===== src/rtl/wb_pkg.sv =====
// Shared state encoding and default sizing for the write buffer controller.
package wb_pkg;

    localparam int DEF_ADDR_W     = 32;
    localparam int DEF_DATA_W     = 32;
    localparam int DEF_DEPTH      = 4;
    localparam int DEF_GAP_CYCLES = 1;

    typedef enum logic [1:0] {
        IDLE,
        WRITE,
        GAP
    } wb_state_e;

endpackage


===== src/rtl/wb_fifo.sv =====
// Write buffer storage: circular FIFO of address/data pairs with an
// associative lookup that reports the youngest entry matching a read address.
module wb_fifo #(
    parameter int ADDR_W = 32,
    parameter int DATA_W = 32,
    parameter int DEPTH  = 4
) (
    input  logic                     clock,
    input  logic                     reset,
    input  logic                     push_i,
    input  logic [ADDR_W-1:0]        push_addr_i,
    input  logic [DATA_W-1:0]        push_data_i,
    input  logic                     pop_i,
    input  logic [ADDR_W-1:0]        match_addr_i,
    output logic [ADDR_W-1:0]        head_addr_o,
    output logic [DATA_W-1:0]        head_data_o,
    output logic [$clog2(DEPTH):0]   count_o,
    output logic                     full_o,
    output logic                     empty_o,
    output logic                     hit_o,
    output logic [DATA_W-1:0]        hit_data_o
);

    localparam int PW = $clog2(DEPTH);

    logic [ADDR_W-1:0] addrMem [DEPTH];
    logic [DATA_W-1:0] dataMem [DEPTH];
    logic [PW-1:0]     rdPtr_q, wrPtr_q;
    logic [PW:0]       count_q;
    logic              doPop;

    assign doPop   = pop_i && (count_q != '0);
    assign full_o  = (count_q == (PW+1)'(DEPTH));
    assign empty_o = (count_q == '0);
    assign count_o = count_q;
    assign head_addr_o = addrMem[rdPtr_q];
    assign head_data_o = dataMem[rdPtr_q];

    always_ff @(posedge clock) begin
        if (push_i) begin
            addrMem[wrPtr_q] <= push_addr_i;
            dataMem[wrPtr_q] <= push_data_i;
        end
    end

    // DEPTH is a power of two, so pointer wrap is just natural overflow.
    always_ff @(posedge clock) begin
        if (!reset) begin
            rdPtr_q <= '0;
            wrPtr_q <= '0;
            count_q <= '0;
        end else begin
            if (push_i) wrPtr_q <= wrPtr_q + 1'b1;
            if (doPop)  rdPtr_q <= rdPtr_q + 1'b1;
            case ({push_i, doPop})
                2'b10:   count_q <= count_q + 1'b1;
                2'b01:   count_q <= count_q - 1'b1;
                default: count_q <= count_q;
            endcase
        end
    end

    // Scan oldest to youngest so the last match seen is the youngest one.
    always_comb begin
        logic [PW-1:0] idx;
        idx        = '0;
        hit_o      = 1'b0;
        hit_data_o = '0;
        for (int k = 0; k < DEPTH; k++) begin
            idx = rdPtr_q + PW'(k);
            if (((PW+1)'(k) < count_q) && (addrMem[idx] == match_addr_i)) begin
                hit_o      = 1'b1;
                hit_data_o = dataMem[idx];
            end
        end
    end

endmodule


===== src/rtl/write_buffer_ctl.sv =====
// CPU-side write buffer controller that drains posted writes to memory.
// Define WB_FWD_EN to forward buffered data to matching reads instead of draining.
module write_buffer_ctl
    import wb_pkg::*;
#(
    parameter int ADDR_W     = DEF_ADDR_W,
    parameter int DATA_W     = DEF_DATA_W,
    parameter int DEPTH      = DEF_DEPTH,
    parameter int GAP_CYCLES = DEF_GAP_CYCLES
) (
    input  logic                     clock,
    input  logic                     reset,
    input  logic                     cpu_we,
    input  logic [ADDR_W-1:0]        cpu_waddr,
    input  logic [DATA_W-1:0]        cpu_wdata,
    input  logic                     cpu_re,
    input  logic [ADDR_W-1:0]        cpu_raddr,
    output logic [DATA_W-1:0]        cpu_rdata,
    output logic                     cpu_stall,
    output logic [ADDR_W-1:0]        mem_addr,
    output logic [DATA_W-1:0]        mem_wdata,
    output logic                     mem_ctl_we,
    input  logic                     mem_miss,
    input  logic [DATA_W-1:0]        mem_rdata,
    output logic [$clog2(DEPTH):0]   buf_count
);

`ifdef WB_FWD_EN
    localparam bit FWD_EN = 1'b1;
`else
    localparam bit FWD_EN = 1'b0;
`endif

    localparam int GW = (GAP_CYCLES > 1) ? $clog2(GAP_CYCLES) : 1;

    wb_state_e         state_q, state_d;
    logic [GW-1:0]     gapCnt_q, gapCnt_d;
    logic [ADDR_W-1:0] lastAddr_q;

    logic              push, pop, full, empty, hit, hazard, drain, rdStall;
    logic [ADDR_W-1:0] headAddr;
    logic [DATA_W-1:0] headData, hitData;

    wb_fifo #(
        .ADDR_W (ADDR_W),
        .DATA_W (DATA_W),
        .DEPTH  (DEPTH)
    ) u_fifo (
        .clock        (clock),
        .reset        (reset),
        .push_i       (push),
        .push_addr_i  (cpu_waddr),
        .push_data_i  (cpu_wdata),
        .pop_i        (pop),
        .match_addr_i (cpu_raddr),
        .head_addr_o  (headAddr),
        .head_data_o  (headData),
        .count_o      (buf_count),
        .full_o       (full),
        .empty_o      (empty),
        .hit_o        (hit),
        .hit_data_o   (hitData)
    );

    // A write only needs buffer space; a stalled read alongside it does not block it.
    assign push      = reset && cpu_we && !full;
    assign hazard    = cpu_re && hit;
    assign drain     = !empty && (!cpu_re || full || (hazard && !FWD_EN));
    assign mem_wdata = headData;
    assign cpu_stall = reset && (rdStall || (cpu_we && full));

    always_ff @(posedge clock) begin
        if (!reset) begin
            state_q    <= IDLE;
            gapCnt_q   <= '0;
            lastAddr_q <= '0;
        end else begin
            state_q  <= state_d;
            gapCnt_q <= gapCnt_d;
            if (pop) lastAddr_q <= headAddr;
        end
    end

    always_comb begin
        state_d    = state_q;
        gapCnt_d   = gapCnt_q;
        mem_ctl_we = 1'b0;
        mem_addr   = cpu_raddr;
        cpu_rdata  = mem_rdata;
        pop        = 1'b0;
        rdStall    = 1'b0;
        case (state_q)
            IDLE: begin
                if (drain) begin
                    mem_ctl_we = 1'b1;
                    mem_addr   = headAddr;
                    rdStall    = cpu_re;
                    state_d    = WRITE;
                end else if (FWD_EN && hazard) begin
                    cpu_rdata = hitData;
                end else begin
                    rdStall = cpu_re && mem_miss;
                end
            end
            WRITE: begin
                mem_ctl_we = 1'b1;
                mem_addr   = headAddr;
                rdStall    = cpu_re;
                if (!mem_miss) begin
                    pop      = 1'b1;
                    gapCnt_d = '0;
                    state_d  = GAP;
                end
            end
            GAP: begin
                mem_addr = lastAddr_q;
                rdStall  = cpu_re;
                if (gapCnt_q == GW'(GAP_CYCLES - 1)) begin
                    gapCnt_d = '0;
                    state_d  = IDLE;
                end else begin
                    gapCnt_d = gapCnt_q + 1'b1;
                end
            end
            default: state_d = IDLE;
        endcase
        // Reset quiesces the memory side immediately, even mid-drain.
        if (!reset) begin
            state_d    = IDLE;
            gapCnt_d   = '0;
            mem_ctl_we = 1'b0;
            mem_addr   = cpu_raddr;
            cpu_rdata  = mem_rdata;
            pop        = 1'b0;
            rdStall    = 1'b0;
        end
    end

endmodule


===== config.mk =====
export PLATFORM = asap7
export DESIGN_NAME = write_buffer_ctl
export DESIGN_NICKNAME = d
export VERILOG_FILES = /design/src/rtl/wb_pkg.sv /design/src/rtl/wb_fifo.sv /design/src/rtl/write_buffer_ctl.sv
export SDC_FILE = /design/constraint.sdc
export NUM_CORES = 1
export LEC_CHECK = 0
export ABC_AREA = 0
export BUFFER_PORTS_ARGS = -buffer_cell BUFx3_ASAP7_75t_R
export CAP_MARGIN = 10
export CELL_PAD_IN_SITES_DETAIL_PLACEMENT = 0
export CELL_PAD_IN_SITES_GLOBAL_PLACEMENT = 1
export CORE_MARGIN = 2
export CORE_UTILIZATION = 47
export CORNER = BC
export CTS_CLUSTER_DIAMETER = 8
export DETAILED_ROUTE_END_ITERATION = 7
export GPL_TIMING_DRIVEN = 0
export PLACE_DENSITY_LB_ADDON = 0.1
export SLEW_MARGIN = 20
export SYNTH_ARGS = -nofsm -noshare
export SYNTH_HDL_FRONTEND = slang
export SYNTH_SLANG_ARGS = --single-unit

===== constraint.sdc =====
# times in ps, capacitances in fF
create_clock -name clock -period 430 [get_ports clock]
set_clock_uncertainty 15 [all_clocks]
set_input_delay 64.5 -clock clock [delete_from_list [all_inputs] [get_ports clock]]
set_output_delay 64.5 -clock clock [all_outputs]
set_load 0.5 [all_outputs]

==> results of run 1 <==
synth_stat cells, types with 5 or more instances:
library cell	instances	area, µm²
BUFx3	18	1.57
NOR2x1	249	21.8
OA211x2	205	23.9
OR5x1	5	0.583
AO22x1	5	0.656
OR4x1	6	0.612
AOI21x1	43	5.02
AO32x1	8	0.933
XNOR2x2	58	9.30
OA22x2	6	0.875
OR2x2	44	3.85
AND3x1	67	5.86
AOI22x1	38	5.54
DFFHQNx1	299	87.2
AND4x1	17	1.74
OR3x2	10	1.02
OR3x1	90	7.87
AND2x2	144	12.6
AO211x2	7	1.63
AO21x1	450	39.4
INVx1	197	8.62
AND5x1	19	2.22
AOI211x1	12	2.10
OA21x2	73	7.45
OAI21x1	106	12.4
NAND2x1	180	15.7
BUFx6f	10	1.46
AO221x1	5	0.729
BUFx2	218	15.9
state kept, by name, indices dropped and copies added (netlist names), named ones only:
signal          flops
state_q             2
u_fifo.rdPtr_q      2
u_fifo.dataMem    128
u_fifo.count_o      3
u_fifo.wrPtr_q      2
u_fifo.addrMem    128
lastAddr_q         32
metrics by stage:
stage / hold slack (ps) / utilization / TNS (ps)
3_3_place_gp: 26.8 / 0.512 / -2045
3_5_place_dp: 26.8 / 0.512 / -2070
2_1_floorplan: 25.9 / - / 0
6_report: 4.44 / 0.561 / -3814
4_1_cts: 1.18 / 0.555 / -3644
5_1_grt: 3.32 / 0.561 / -4018
critical path, cell delays in order, from the launching register on:
cell and delay [ps]:
DFFHQNx2 54, BUFx3 19, BUFx2 27, BUFx3 28, NOR2x1 12, AO32x1 27, OR4x1 26, OR4x1 27
OR4x1 34, OAI21x1 20, OAI21x1 22, BUFx6f 23, OA211x2 23, OR3x1 25, BUFx3 16
kinds of logic (layout without fill, tap and decap cells):
group	count (synthesis)	after routing	synth area share
buffers and inverters	452	843	0.0952
flip-flops	299	299	0.288
XOR/XNOR	58	58	0.0307
AO/OA/AOI/OAI	971	971	0.339
AND/OR/NAND/NOR	838	838	0.247
layer usage:
layer	wire, µm	vias up	share of wire	track usage
M1	-	9747	-	-
M2	3860	15017	0.33	0.330
M3	5340	2730	0.46	0.306
M4	1690	498	0.14	0.0590
M5	809	20	0.069	0.0612
M6	20	0	0.0017	0
M7	0	-	0	0
path summary, 6_finish.rpt:
path | to | slack [ps] | cells after the start | start
max | mem_addr[2] | -122 | 14 | u_fifo.rdPtr_q[1]
max reg2reg | state_q[0] | 45 | 13 | u_fifo.rdPtr_q[1]
min reg2reg | lastAddr_q[0] | 27 | 2 | lastAddr_q[0]
min | u_fifo.addrMem[3][21] | 4 | 4 | cpu_waddr[21]
layout by cell type, fill, tap and decap left out, drive strengths merged, types with 6 or more instances in the layout:
master / instances
BUF: 624
AO21: 451
DFFHQN: 299
NOR2: 249
OA211: 205
INV: 204
NAND2: 180
AND2: 144
OAI21: 106
OR3: 100
OA21: 73
AND3: 67
XNOR2: 58
OR2: 44
AOI21: 43
AOI22: 38
AND5: 19
AND4: 17
CKINVDC: 15
AOI211: 12
AO32: 8
AO211: 7
OA22: 6
OR4: 6
report_power, final:
group	switching, mW	internal (mW)	leakage [nW]
Combinational	0.688	0.850	193
Clock	0.605	0.626	12.0
Sequential	0.253	1.42	46.5
timing repair:
item	in CTS	in global routing
endpoints found under the setup margin	66	64
gates resized for setup	69	47
pin swaps	4	14
gates cloned	0	5
endpoints found under the hold margin	257	0
setup buffers	4	15
hold buffers	136	0
final cells by class:
| cell class | count | area (µm²) | share of cell area |
|---|---|---|---|
| multi-input combinational | 1867 | 187 | 0.524 |
| sequential | 299 | 87.2 | 0.244 |
| timing repair buffer | 343 | 28.5 | 0.0798 |
| buffer | 252 | 23.5 | 0.0658 |
| inverter | 200 | 8.86 | 0.0248 |
| clock buffer | 29 | 8.16 | 0.0229 |
| tap | 233 | 6.79 | 0.0190 |
| clock inverter | 19 | 6.75 | 0.0189 |
==> metrics.csv, run 1 <==
stage,metric,value,unit
status,failing checks,setup timing,
finish,Final Instance Count excl. Fillers,3242,
placed_design,global placement routability congestion,0.776,
floorplanning,Starting Density,0.477,
timing,Slew Limit Fails,0,
global_routing,GRT Util Overall,0.155,
timing,Tmin final,552,ps
floorplanning,DIE HEIGHT,29.4,µm
synth,post-synthesis sequential area ratio,0.288,
timing,Fmax,1.81,GHz
placed_design,placed cell count,3034,
finish,# fillers,3635,
synth,synth warn,1,
finish,fraction of layout cells with a size suffix above 1,0.400,
cts,TritonCTS Buffers,26,
cts,Clock transition at path regs,17,ps
placed_design,Post-Place Cell Area,326,µm²
placed_design,DP Wirelength,8970,µm
floorplanning,die width,29.4,µm
synth,Netlist cell types,42,
routing,Avg WL per Cell,3.61,µm
routing,final wirelength,11700,µm
routing,via count,28012,
cts,Clock Latency Late Sink,82,ps
finish,Area Growth Syn to Fin,17.7,%
flow_run,max cap viols,0,
floorplanning,# IOs,234,
routing,post-route DRC violation count,0,
routing,Vias/cell,8.64,
critical_path,crit-path max FO,10,
synth,Synth async-reset ratio,0,
hold_path,worst hold path type,in -> reg,
pwr,Peak VDD IR,5.65,mV
cts,CTS root buf,BUFx8,
timing,Worst-Margin Slew,96.4,ps
timing,RSZ-0062 raised after global routing,true,
synth,Most used DFF post-synth,DFFHQNx1,
cts,clock sink count,299,
synth,post-synthesis cell area,303,µm²
finish,diode count,0,
timing,Slew Limit Headroom,0.699,
timing,Final Setup Violations,34,
critical_path,Setup CP Type,reg -> out,
global_routing,"Remaining Overflow, GRT",0,
critical_path,WP data required,351,ps
critical_path,CP arrival,473,ps
routing,DR iter-0 viols,750,
pwr,leakage power,252,nW
pwr,total power,4.44,mW
placed_design,Port-buffer cells,183,
cts,H-tree depth,1,
floorplanning,core box area,636,µm²
floorplanning,row count,93,
global_routing,global-route wire length before repair,16000,µm
timing,Final Hold Violating Endpoints,0,
synth,Mapped Nets,2751,
status,status,"complete, but fails checks",
timing,PnR worst setup slack,-122,ps
routing,Routed Antenna Nets,0,
placed_design,Placement Setup Slack,-72.7,ps
synth,synthesis-stage register bit count,299,
critical_path,Worst Setup End Kind,output pin,
floorplanning,die area,864,µm²
finish,Final nets,3122,
synth,Post-Syn Instances,2618,
cts,clock buffer depth,3,
finish,Final Cell Area,357,µm²
pwr,pwr/cell area,12400,mW/mm²
critical_path,Worst setup SP type,flip-flop,
routing,Pre-antenna DRT Iters,6,
synth,syn_area_per_cell,0.116,µm²
global_routing,largest net degree at the start of global routing,27,
timing,Final period util,1.28,
cts,CTS tree,done,
global_routing,vias in the first global route,23898,
Power figures use the tool's default switching activity.
==> run 2, diff against run 1 <==
--- a/config.mk
+++ b/config.mk
@@ -20,4 +20,6 @@
 export SLEW_MARGIN = 20
 export SYNTH_ARGS = -nofsm -noshare
 export SYNTH_HDL_FRONTEND = slang
+export SYNTH_HIERARCHICAL = 1
+export SYNTH_MINIMUM_KEEP_SIZE = 0
 export SYNTH_SLANG_ARGS = --single-unit
==> metrics.csv, run 2 <==
stage,metric,value,unit
global_routing,largest net degree at the start of global routing,27,
cts,CTS tree,done,
timing,Slew Limit Headroom,0.766,
pwr,sequential power share,0.404,
flow_run,max cap viols,0,
critical_path,WP data required,351,ps
finish,Largest regs,"u_fifo/addrMem: 128 flops, u_fifo/dataMem: 128 flops, lastAddr_q: 32 flops",
finish,most frequent cells in the layout,"AO21x1 (426), DFFHQNx1 (298), NOR2x1 (296)",
routing,final wirelength,10400,µm
critical_path,Worst Setup End Kind,output pin,
critical_path,CP arrival,483,ps
timing,Worst-Margin Slew,74.9,ps
global_routing,vias in the first global route,21902,
global_routing,global-route wire length before repair,14300,µm
timing,Final period util,1.31,
synth,Mapped Nets,2569,
cts,Clock transition at path regs,19,ps
pwr,Comb pwr share,0.338,
cts,clock buffer depth,3,
critical_path,Reg2Reg Setup Slack,2,ps
routing,via count,25352,
finish,Final Cell Area,337,µm²
routing,M2 WL,3460,µm
floorplanning,# IOs,234,
timing,setup TNS,-4329,ps
floorplanning,die width,28.6,µm
global_routing,"Remaining Overflow, GRT",0,
critical_path,Worst setup SP type,flip-flop,
finish,fraction of layout cells with a size suffix above 1,0.384,
routing,Vias/cell,8.43,
cts,CTS root buf,BUFx8,
hold_path,worst hold path type,in -> reg,
placed_design,DP Wirelength,7970,µm
finish,Area Growth Syn to Fin,18.5,%
timing,Final Hold Violating Endpoints,0,
pwr,pwr/cell area,12400,mW/mm²
timing,PnR worst setup slack,-132,ps
cts,clock sink count,299,
placed_design,global placement routability congestion,0.745,
pwr,leakage power,238,nW
critical_path,"most used cell, CP",BUFx6f,
critical_path,CP max-delay cell,DFFHQNx1,
timing,Fmax,1.78,GHz
routing,routed wl M3,4880,µm
routing,DR iter-0 viols,602,
pwr,total power,4.18,mW
routing,Routed Antenna Nets,0,
placed_design,Post-Place Cell Area,307,µm²
pwr,sw power,1.38,mW
synth,Post-Syn Instances,2436,
synth,syn_area_per_cell,0.117,µm²
finish,diode count,0,
floorplanning,row count,90,
timing,Tmin final,562,ps
finish,"most common cell after layout, fill and taps aside",AO21x1,
pwr,Peak VDD IR,3.99,mV
critical_path,crit-path max FO,10,
timing,RSZ-0062 raised after global routing,true,
timing,Slew Limit Fails,0,
pwr,Sw Ratio,0.330,
timing,Final Setup Violations,34,
floorplanning,Starting Density,0.477,
routing,M4 wire length,1450,µm
synth,synth warn,33,
critical_path,Setup CP Type,reg -> out,
critical_path,CP peak stage delay,43,ps
floorplanning,core box area,596,µm²
synth,post-synthesis cell area,284,µm²
critical_path,CP Cell Sequence,BUFx3 -> BUFx2 -> BUFx6f -> AND2x2 -> AOI21x1 -> AO21x1 -> XNOR2x2 -> OR3x1 -> OR5x1 -> OR4x1 -> INVx1 -> OR4x1 -> NOR2x1 -> AOI21x1 -> OA211x2 -> BUFx6f -> BUFx6f -> AO221x1 -> BUFx3,
status,status,"complete, but fails checks",
timing,WHS,3.41,ps
critical_path,Critical path origin,u_fifo/rdPtr_q[0],
global_routing,GRT Util Overall,0.144,
routing,Pre-antenna DRT Iters,5,
cts,H-tree depth,1,
pwr,Int Pwr,2.80,mW
critical_path,R2R cell count,19,
pwr,clock power share,0.258,
routing,post-route DRC violation count,0,
routing,Avg WL per Cell,3.44,µm
placed_design,Port-buffer cells,201,
floorplanning,die area,817,µm²
critical_path,CP endpoint,mem_addr[7],
finish,Final nets,2943,
critical_path,reg-to-reg endpoint,state_q[0],
floorplanning,DIE HEIGHT,28.6,µm
status,failing checks,setup timing,
critical_path,reg2reg start,u_fifo/rdPtr_q[0],
cts,TritonCTS Buffers,23,
cts,Clock Latency Late Sink,75,ps
-- run 2: per-stage QoR --
step	utilization	instances	worst slack [ps]
after floorplan	-	2436	0.292
final	0.565	3006	-132
after CTS	0.561	2995	-129
after detailed placement	0.515	2817	-91.2
after global placement	0.515	2817	-92.9
after global routing	0.565	3006	-139
-- run 2: cell type report --
cell class	count	area, µm²
fillers	3276	259
well taps	180	5.25
clock inverters	14	3.95
plain buffers	242	23.8
clock buffers	27	7.84
inverters	211	9.33
multi-input cells	1681	169
repair buffers	352	30.5
flip-flops and latches	299	87.2
-- run 2: worst min-delay path by stage --
stage	startpoint	to	slack, ps	cells after the start
3_3_place_gp	u_fifo/dataMem[2][7]	u_fifo/dataMem[2][7]	34	2
6_report	cpu_waddr[19]	u_fifo/addrMem[2][19]	3	3
4_1_cts	cpu_waddr[4]	u_fifo/addrMem[1][4]	0.004	3
3_5_place_dp	u_fifo/dataMem[2][5]	u_fifo/dataMem[2][5]	34	2
5_1_grt	cpu_waddr[16]	u_fifo/addrMem[3][16]	0.006	3
2_1_floorplan	u_fifo/wrPtr_q[0]	u_fifo/wrPtr_q[0]	33	2
-- run 2: repair_timing --
item / in CTS / in global routing
pin swaps: 33 / 10
setup endpoints to repair: 65 / 45
gates resized for setup: 123 / 25
hold endpoints to repair: 259 / 5
setup buffers: 21 / 7
hold buffers: 113 / 4
cloned: 6 / 0
-- run 2: power by group through the flow --
| stage | registers, mW | clock network, mW | logic [mW] |
|---|---|---|---|
| floorplan | 1.67 | 0 | 1.10 |
| global placement | 1.71 | 0 | 1.34 |
| detailed placement | 1.72 | 0 | 1.35 |
| CTS | 1.69 | 1.08 | 1.39 |
| global route | 1.70 | 1.12 | 1.45 |
| finish | 1.69 | 1.08 | 1.41 |
-- run 2: layer usage --
layer  vias up  GRT usage  part of all wire
M7           -          0                 0
M4         387     0.0552              0.14
M3        2303      0.293              0.47
M1        9025          -                 -
M5           8     0.0472             0.053
M6           2          0           0.00087
M2       13627      0.306              0.33
-- run 2: critical path: cells and delay by family, from the launching register on --
family                    cells  cell delay (ps)
buffers and inverters         7              110
xor gates and xnor gates      1               25
and+or+nand+nor               6              127
DFF                           1               43
AOI/OAI and AO/OA             5               87
==> run 3, diff against run 2 <==
--- a/config.mk
+++ b/config.mk
@@ -11,7 +11,7 @@
 export CELL_PAD_IN_SITES_DETAIL_PLACEMENT = 0
 export CELL_PAD_IN_SITES_GLOBAL_PLACEMENT = 1
 export CORE_MARGIN = 2
-export CORE_UTILIZATION = 47
+export CORE_UTILIZATION = 51
 export CORNER = BC
 export CTS_CLUSTER_DIAMETER = 8
 export DETAILED_ROUTE_END_ITERATION = 7
@@ -20,6 +20,4 @@
 export SLEW_MARGIN = 20
 export SYNTH_ARGS = -nofsm -noshare
 export SYNTH_HDL_FRONTEND = slang
-export SYNTH_HIERARCHICAL = 1
-export SYNTH_MINIMUM_KEEP_SIZE = 0
 export SYNTH_SLANG_ARGS = --single-unit
==> constraint.sdc (replaced) <==
# times in ps, capacitances in fF
create_clock -name clock -period 660 [get_ports clock]
set_clock_uncertainty 15 [all_clocks]
set_input_delay 99 -clock clock [delete_from_list [all_inputs] [get_ports clock]]
set_output_delay 99 -clock clock [all_outputs]
set_load 0.5 [all_outputs]
==> metrics.csv, run 3 (same netlist as run 1, synthesis figures left out) <==
stage,metric,value,unit
floorplanning,core box area,584,µm²
global_routing,GRT Util Overall,0.160,
critical_path,reg2reg start,u_fifo.rdPtr_q[1],
finish,# fillers,3304,
cts,postcts setup bufs,0,
cts,clock sink count,299,
routing,final wirelength,11200,µm
critical_path,"most used cell, CP",BUFx2,
critical_path,worst path buffer plus inverter count,7,
critical_path,Reg2Reg Setup Slack,239,ps
timing,Final period util,0.956,
cts,Clock transition at path regs,15,ps
global_routing,global-route wire length before repair,15400,µm
pwr,Sw Ratio,0.343,
hold_path,hold endpoint,u_fifo.addrMem[2][24],
critical_path,CP Cell Sequence,INVx2 -> BUFx2 -> BUFx2 -> BUFx2 -> NOR3x1 -> OR5x1 -> OR4x1 -> OR4x1 -> OAI21x1 -> OA21x2 -> BUFx6f -> BUFx4f -> AND3x1 -> OR3x2 -> BUFx3,
global_routing,largest net degree at the start of global routing,25,
critical_path,crit-path max FO,10,
placed_design,Post-Place Cell Area,324,µm²
finish,"most common cell after layout, fill and taps aside",AO21x1,
routing,Pre-antenna DRT Iters,5,
floorplanning,Starting Density,0.519,
routing,via count,27135,
timing,PnR worst setup slack,29.1,ps
flow_run,max cap viols,0,
global_routing,vias in the first global route,23597,
critical_path,WP data required,546,ps
finish,Final Cell Area,338,µm²
placed_design,Port-buffer cells,183,
placed_design,Placement Setup Slack,124,ps
status,status,completed,
timing,RSZ-0062 raised after global routing,false,
critical_path,Setup CP Type,reg -> out,
hold_path,worst hold path type,in -> reg,
cts,TritonCTS Buffers,24,
routing,routed wl M3,5070,µm
floorplanning,die area,805,µm²
pwr,Peak VDD IR,2.91,mV
timing,Final Setup Violations,0,
critical_path,CP top delay family,buffers and inverters,
cts,CTS resizes,0,
routing,Vias/cell,8.98,
cts,H-tree depth,1,
timing,setup TNS,0,ps
critical_path,CP arrival,517,ps
hold_path,worst hold stages,2,
floorplanning,row count,89,
routing,Routed Antenna Nets,0,
critical_path,R2R cell count,12,
cts,Clock Latency Late Sink,81,ps
routing,post-route DRC violation count,0,
pwr,Int Pwr,1.85,mW
timing,Slew Limit Fails,0,
routing,Avg WL per Cell,3.71,µm
timing,Fmax,1.58,GHz
finish,FF/Latch Area,87.2,µm²
pwr,sw power,0.963,mW
critical_path,CP max-delay cell,DFFHQNx1,
global_routing,"Remaining Overflow, GRT",0,
critical_path,Worst Setup End Kind,output pin,
finish,most frequent cells in the layout,"AO21x1 (450), DFFHQNx1 (299), NOR2x1 (249)",
critical_path,CP peak stage delay,54,ps
finish,Area Growth Syn to Fin,11.4,%
cts,CTS root buf,BUFx8,
routing,M2 WL,3570,µm
cts,cts hold-fix bufs,0,
timing,WHS,17.3,ps
pwr,pwr/cell area,8320,mW/mm²
pwr,leakage power,232,nW
finish,fraction of layout cells with a size suffix above 1,0.364,
routing,DR iter-0 viols,734,
hold_path,HP Start,cpu_waddr[24],
placed_design,DP Wirelength,8760,µm
finish,Final nets,2960,
floorplanning,die width,28.4,µm
cts,CTS tree,done,
floorplanning,DIE HEIGHT,28.4,µm
critical_path,Worst setup SP type,flip-flop,
timing,Worst-Margin Slew,95.5,ps
critical_path,reg-to-reg endpoint,state_q[0],
finish,Multi-input gate area,187,µm²
timing,Slew Limit Headroom,0.702,
routing,M4 wire length,1710,µm
cts,clock buffer depth,3,
pwr,sequential power share,0.387,
placed_design,global placement routability congestion,0.765,
floorplanning,# IOs,234,
pwr,clock power share,0.264,
timing,Tmin final,631,ps
timing,Final Hold Violating Endpoints,0,
finish,diode count,0,
finish,Largest regs,"u_fifo.addrMem: 128 flops, u_fifo.dataMem: 128 flops, lastAddr_q: 32 flops",
pwr,Comb pwr share,0.348,
-- run 3: changes by cell type in the layout (fill, tap and decap cells not counted), sizes merged, moves of 11 or more --
cell / change
XOR2: -12
AOI21: +13
AND2: +79
AOI22: +18
INV: -13
OR3: +63
OA211: +22
AO21: +22
AO221: -28
NOR2: -48
OA21: +19
OAI21: +43
BUF: -158
AND3: -11
-- run 3: routing by layer --
| layer | track usage | part of all wire | vias to the layer above |
|---|---|---|---|
| M1 | - | - | 9421 |
| M2 | 0.330 | 0.32 | 14383 |
| M3 | 0.312 | 0.45 | 2711 |
| M6 | 0.000305 | 0.0025 | 14 |
| M4 | 0.0699 | 0.15 | 566 |
| M5 | 0.0683 | 0.073 | 40 |
| M7 | 0.00209 | 0.0016 | - |
-- run 3: cell type report --
| cell class | count | area share |
|---|---|---|
| plain buffers | 252 | 0.0594 |
| clock buffers | 28 | 0.0236 |
| clock inverters | 16 | 0.0158 |
| inverters | 200 | 0.0260 |
| multi-input cells | 1867 | 0.554 |
| flip-flops and latches | 299 | 0.258 |
| well taps | 178 | 0.0154 |
| repair buffers | 183 | 0.0474 |
-- run 3: stage by stage --
stage	total power [mW]	util	cells
floorplan	1.87	-	2618
global placement	2.06	0.555	2979
detailed placement	2.07	0.555	2979
CTS	2.79	0.578	3023
global route	2.87	0.578	3023
finish	2.81	0.578	3023
-- run 3: power groups by stage --
stage                     sequential, mW  clock, mW  combinational, mW
final                               1.09      0.743              0.978
after global routing                1.09      0.769               1.00
after CTS                           1.09      0.744              0.963
after detailed placement            1.11          0              0.959
after global placement              1.10          0              0.951
after floorplan                     1.08          0              0.787
-- run 3: worst max-delay path by stage --
stage | start | endpoint | cells past startpoint
2_1_floorplan | cpu_raddr[20] | mem_addr[29] | 12
3_3_place_gp | cpu_raddr[20] | mem_addr[4] | 14
3_5_place_dp | cpu_raddr[20] | mem_addr[4] | 14
4_1_cts | u_fifo.rdPtr_q[1] | mem_addr[4] | 15
5_1_grt | u_fifo.rdPtr_q[1] | mem_addr[4] | 15
6_report | u_fifo.rdPtr_q[1] | mem_addr[4] | 15
-- run 3: worst register-to-register path, stage delays in order (launching register included) --
cell,delay [ps]
DFFHQNx1,54
INVx2,28
BUFx2,35
BUFx2,38
BUFx2,39
NOR3x1,17
OR5x1,35
OR4x1,27
OR4x1,32
OAI21x1,25
OAI21x1,24
BUFx6f,24
AOI211x1,14
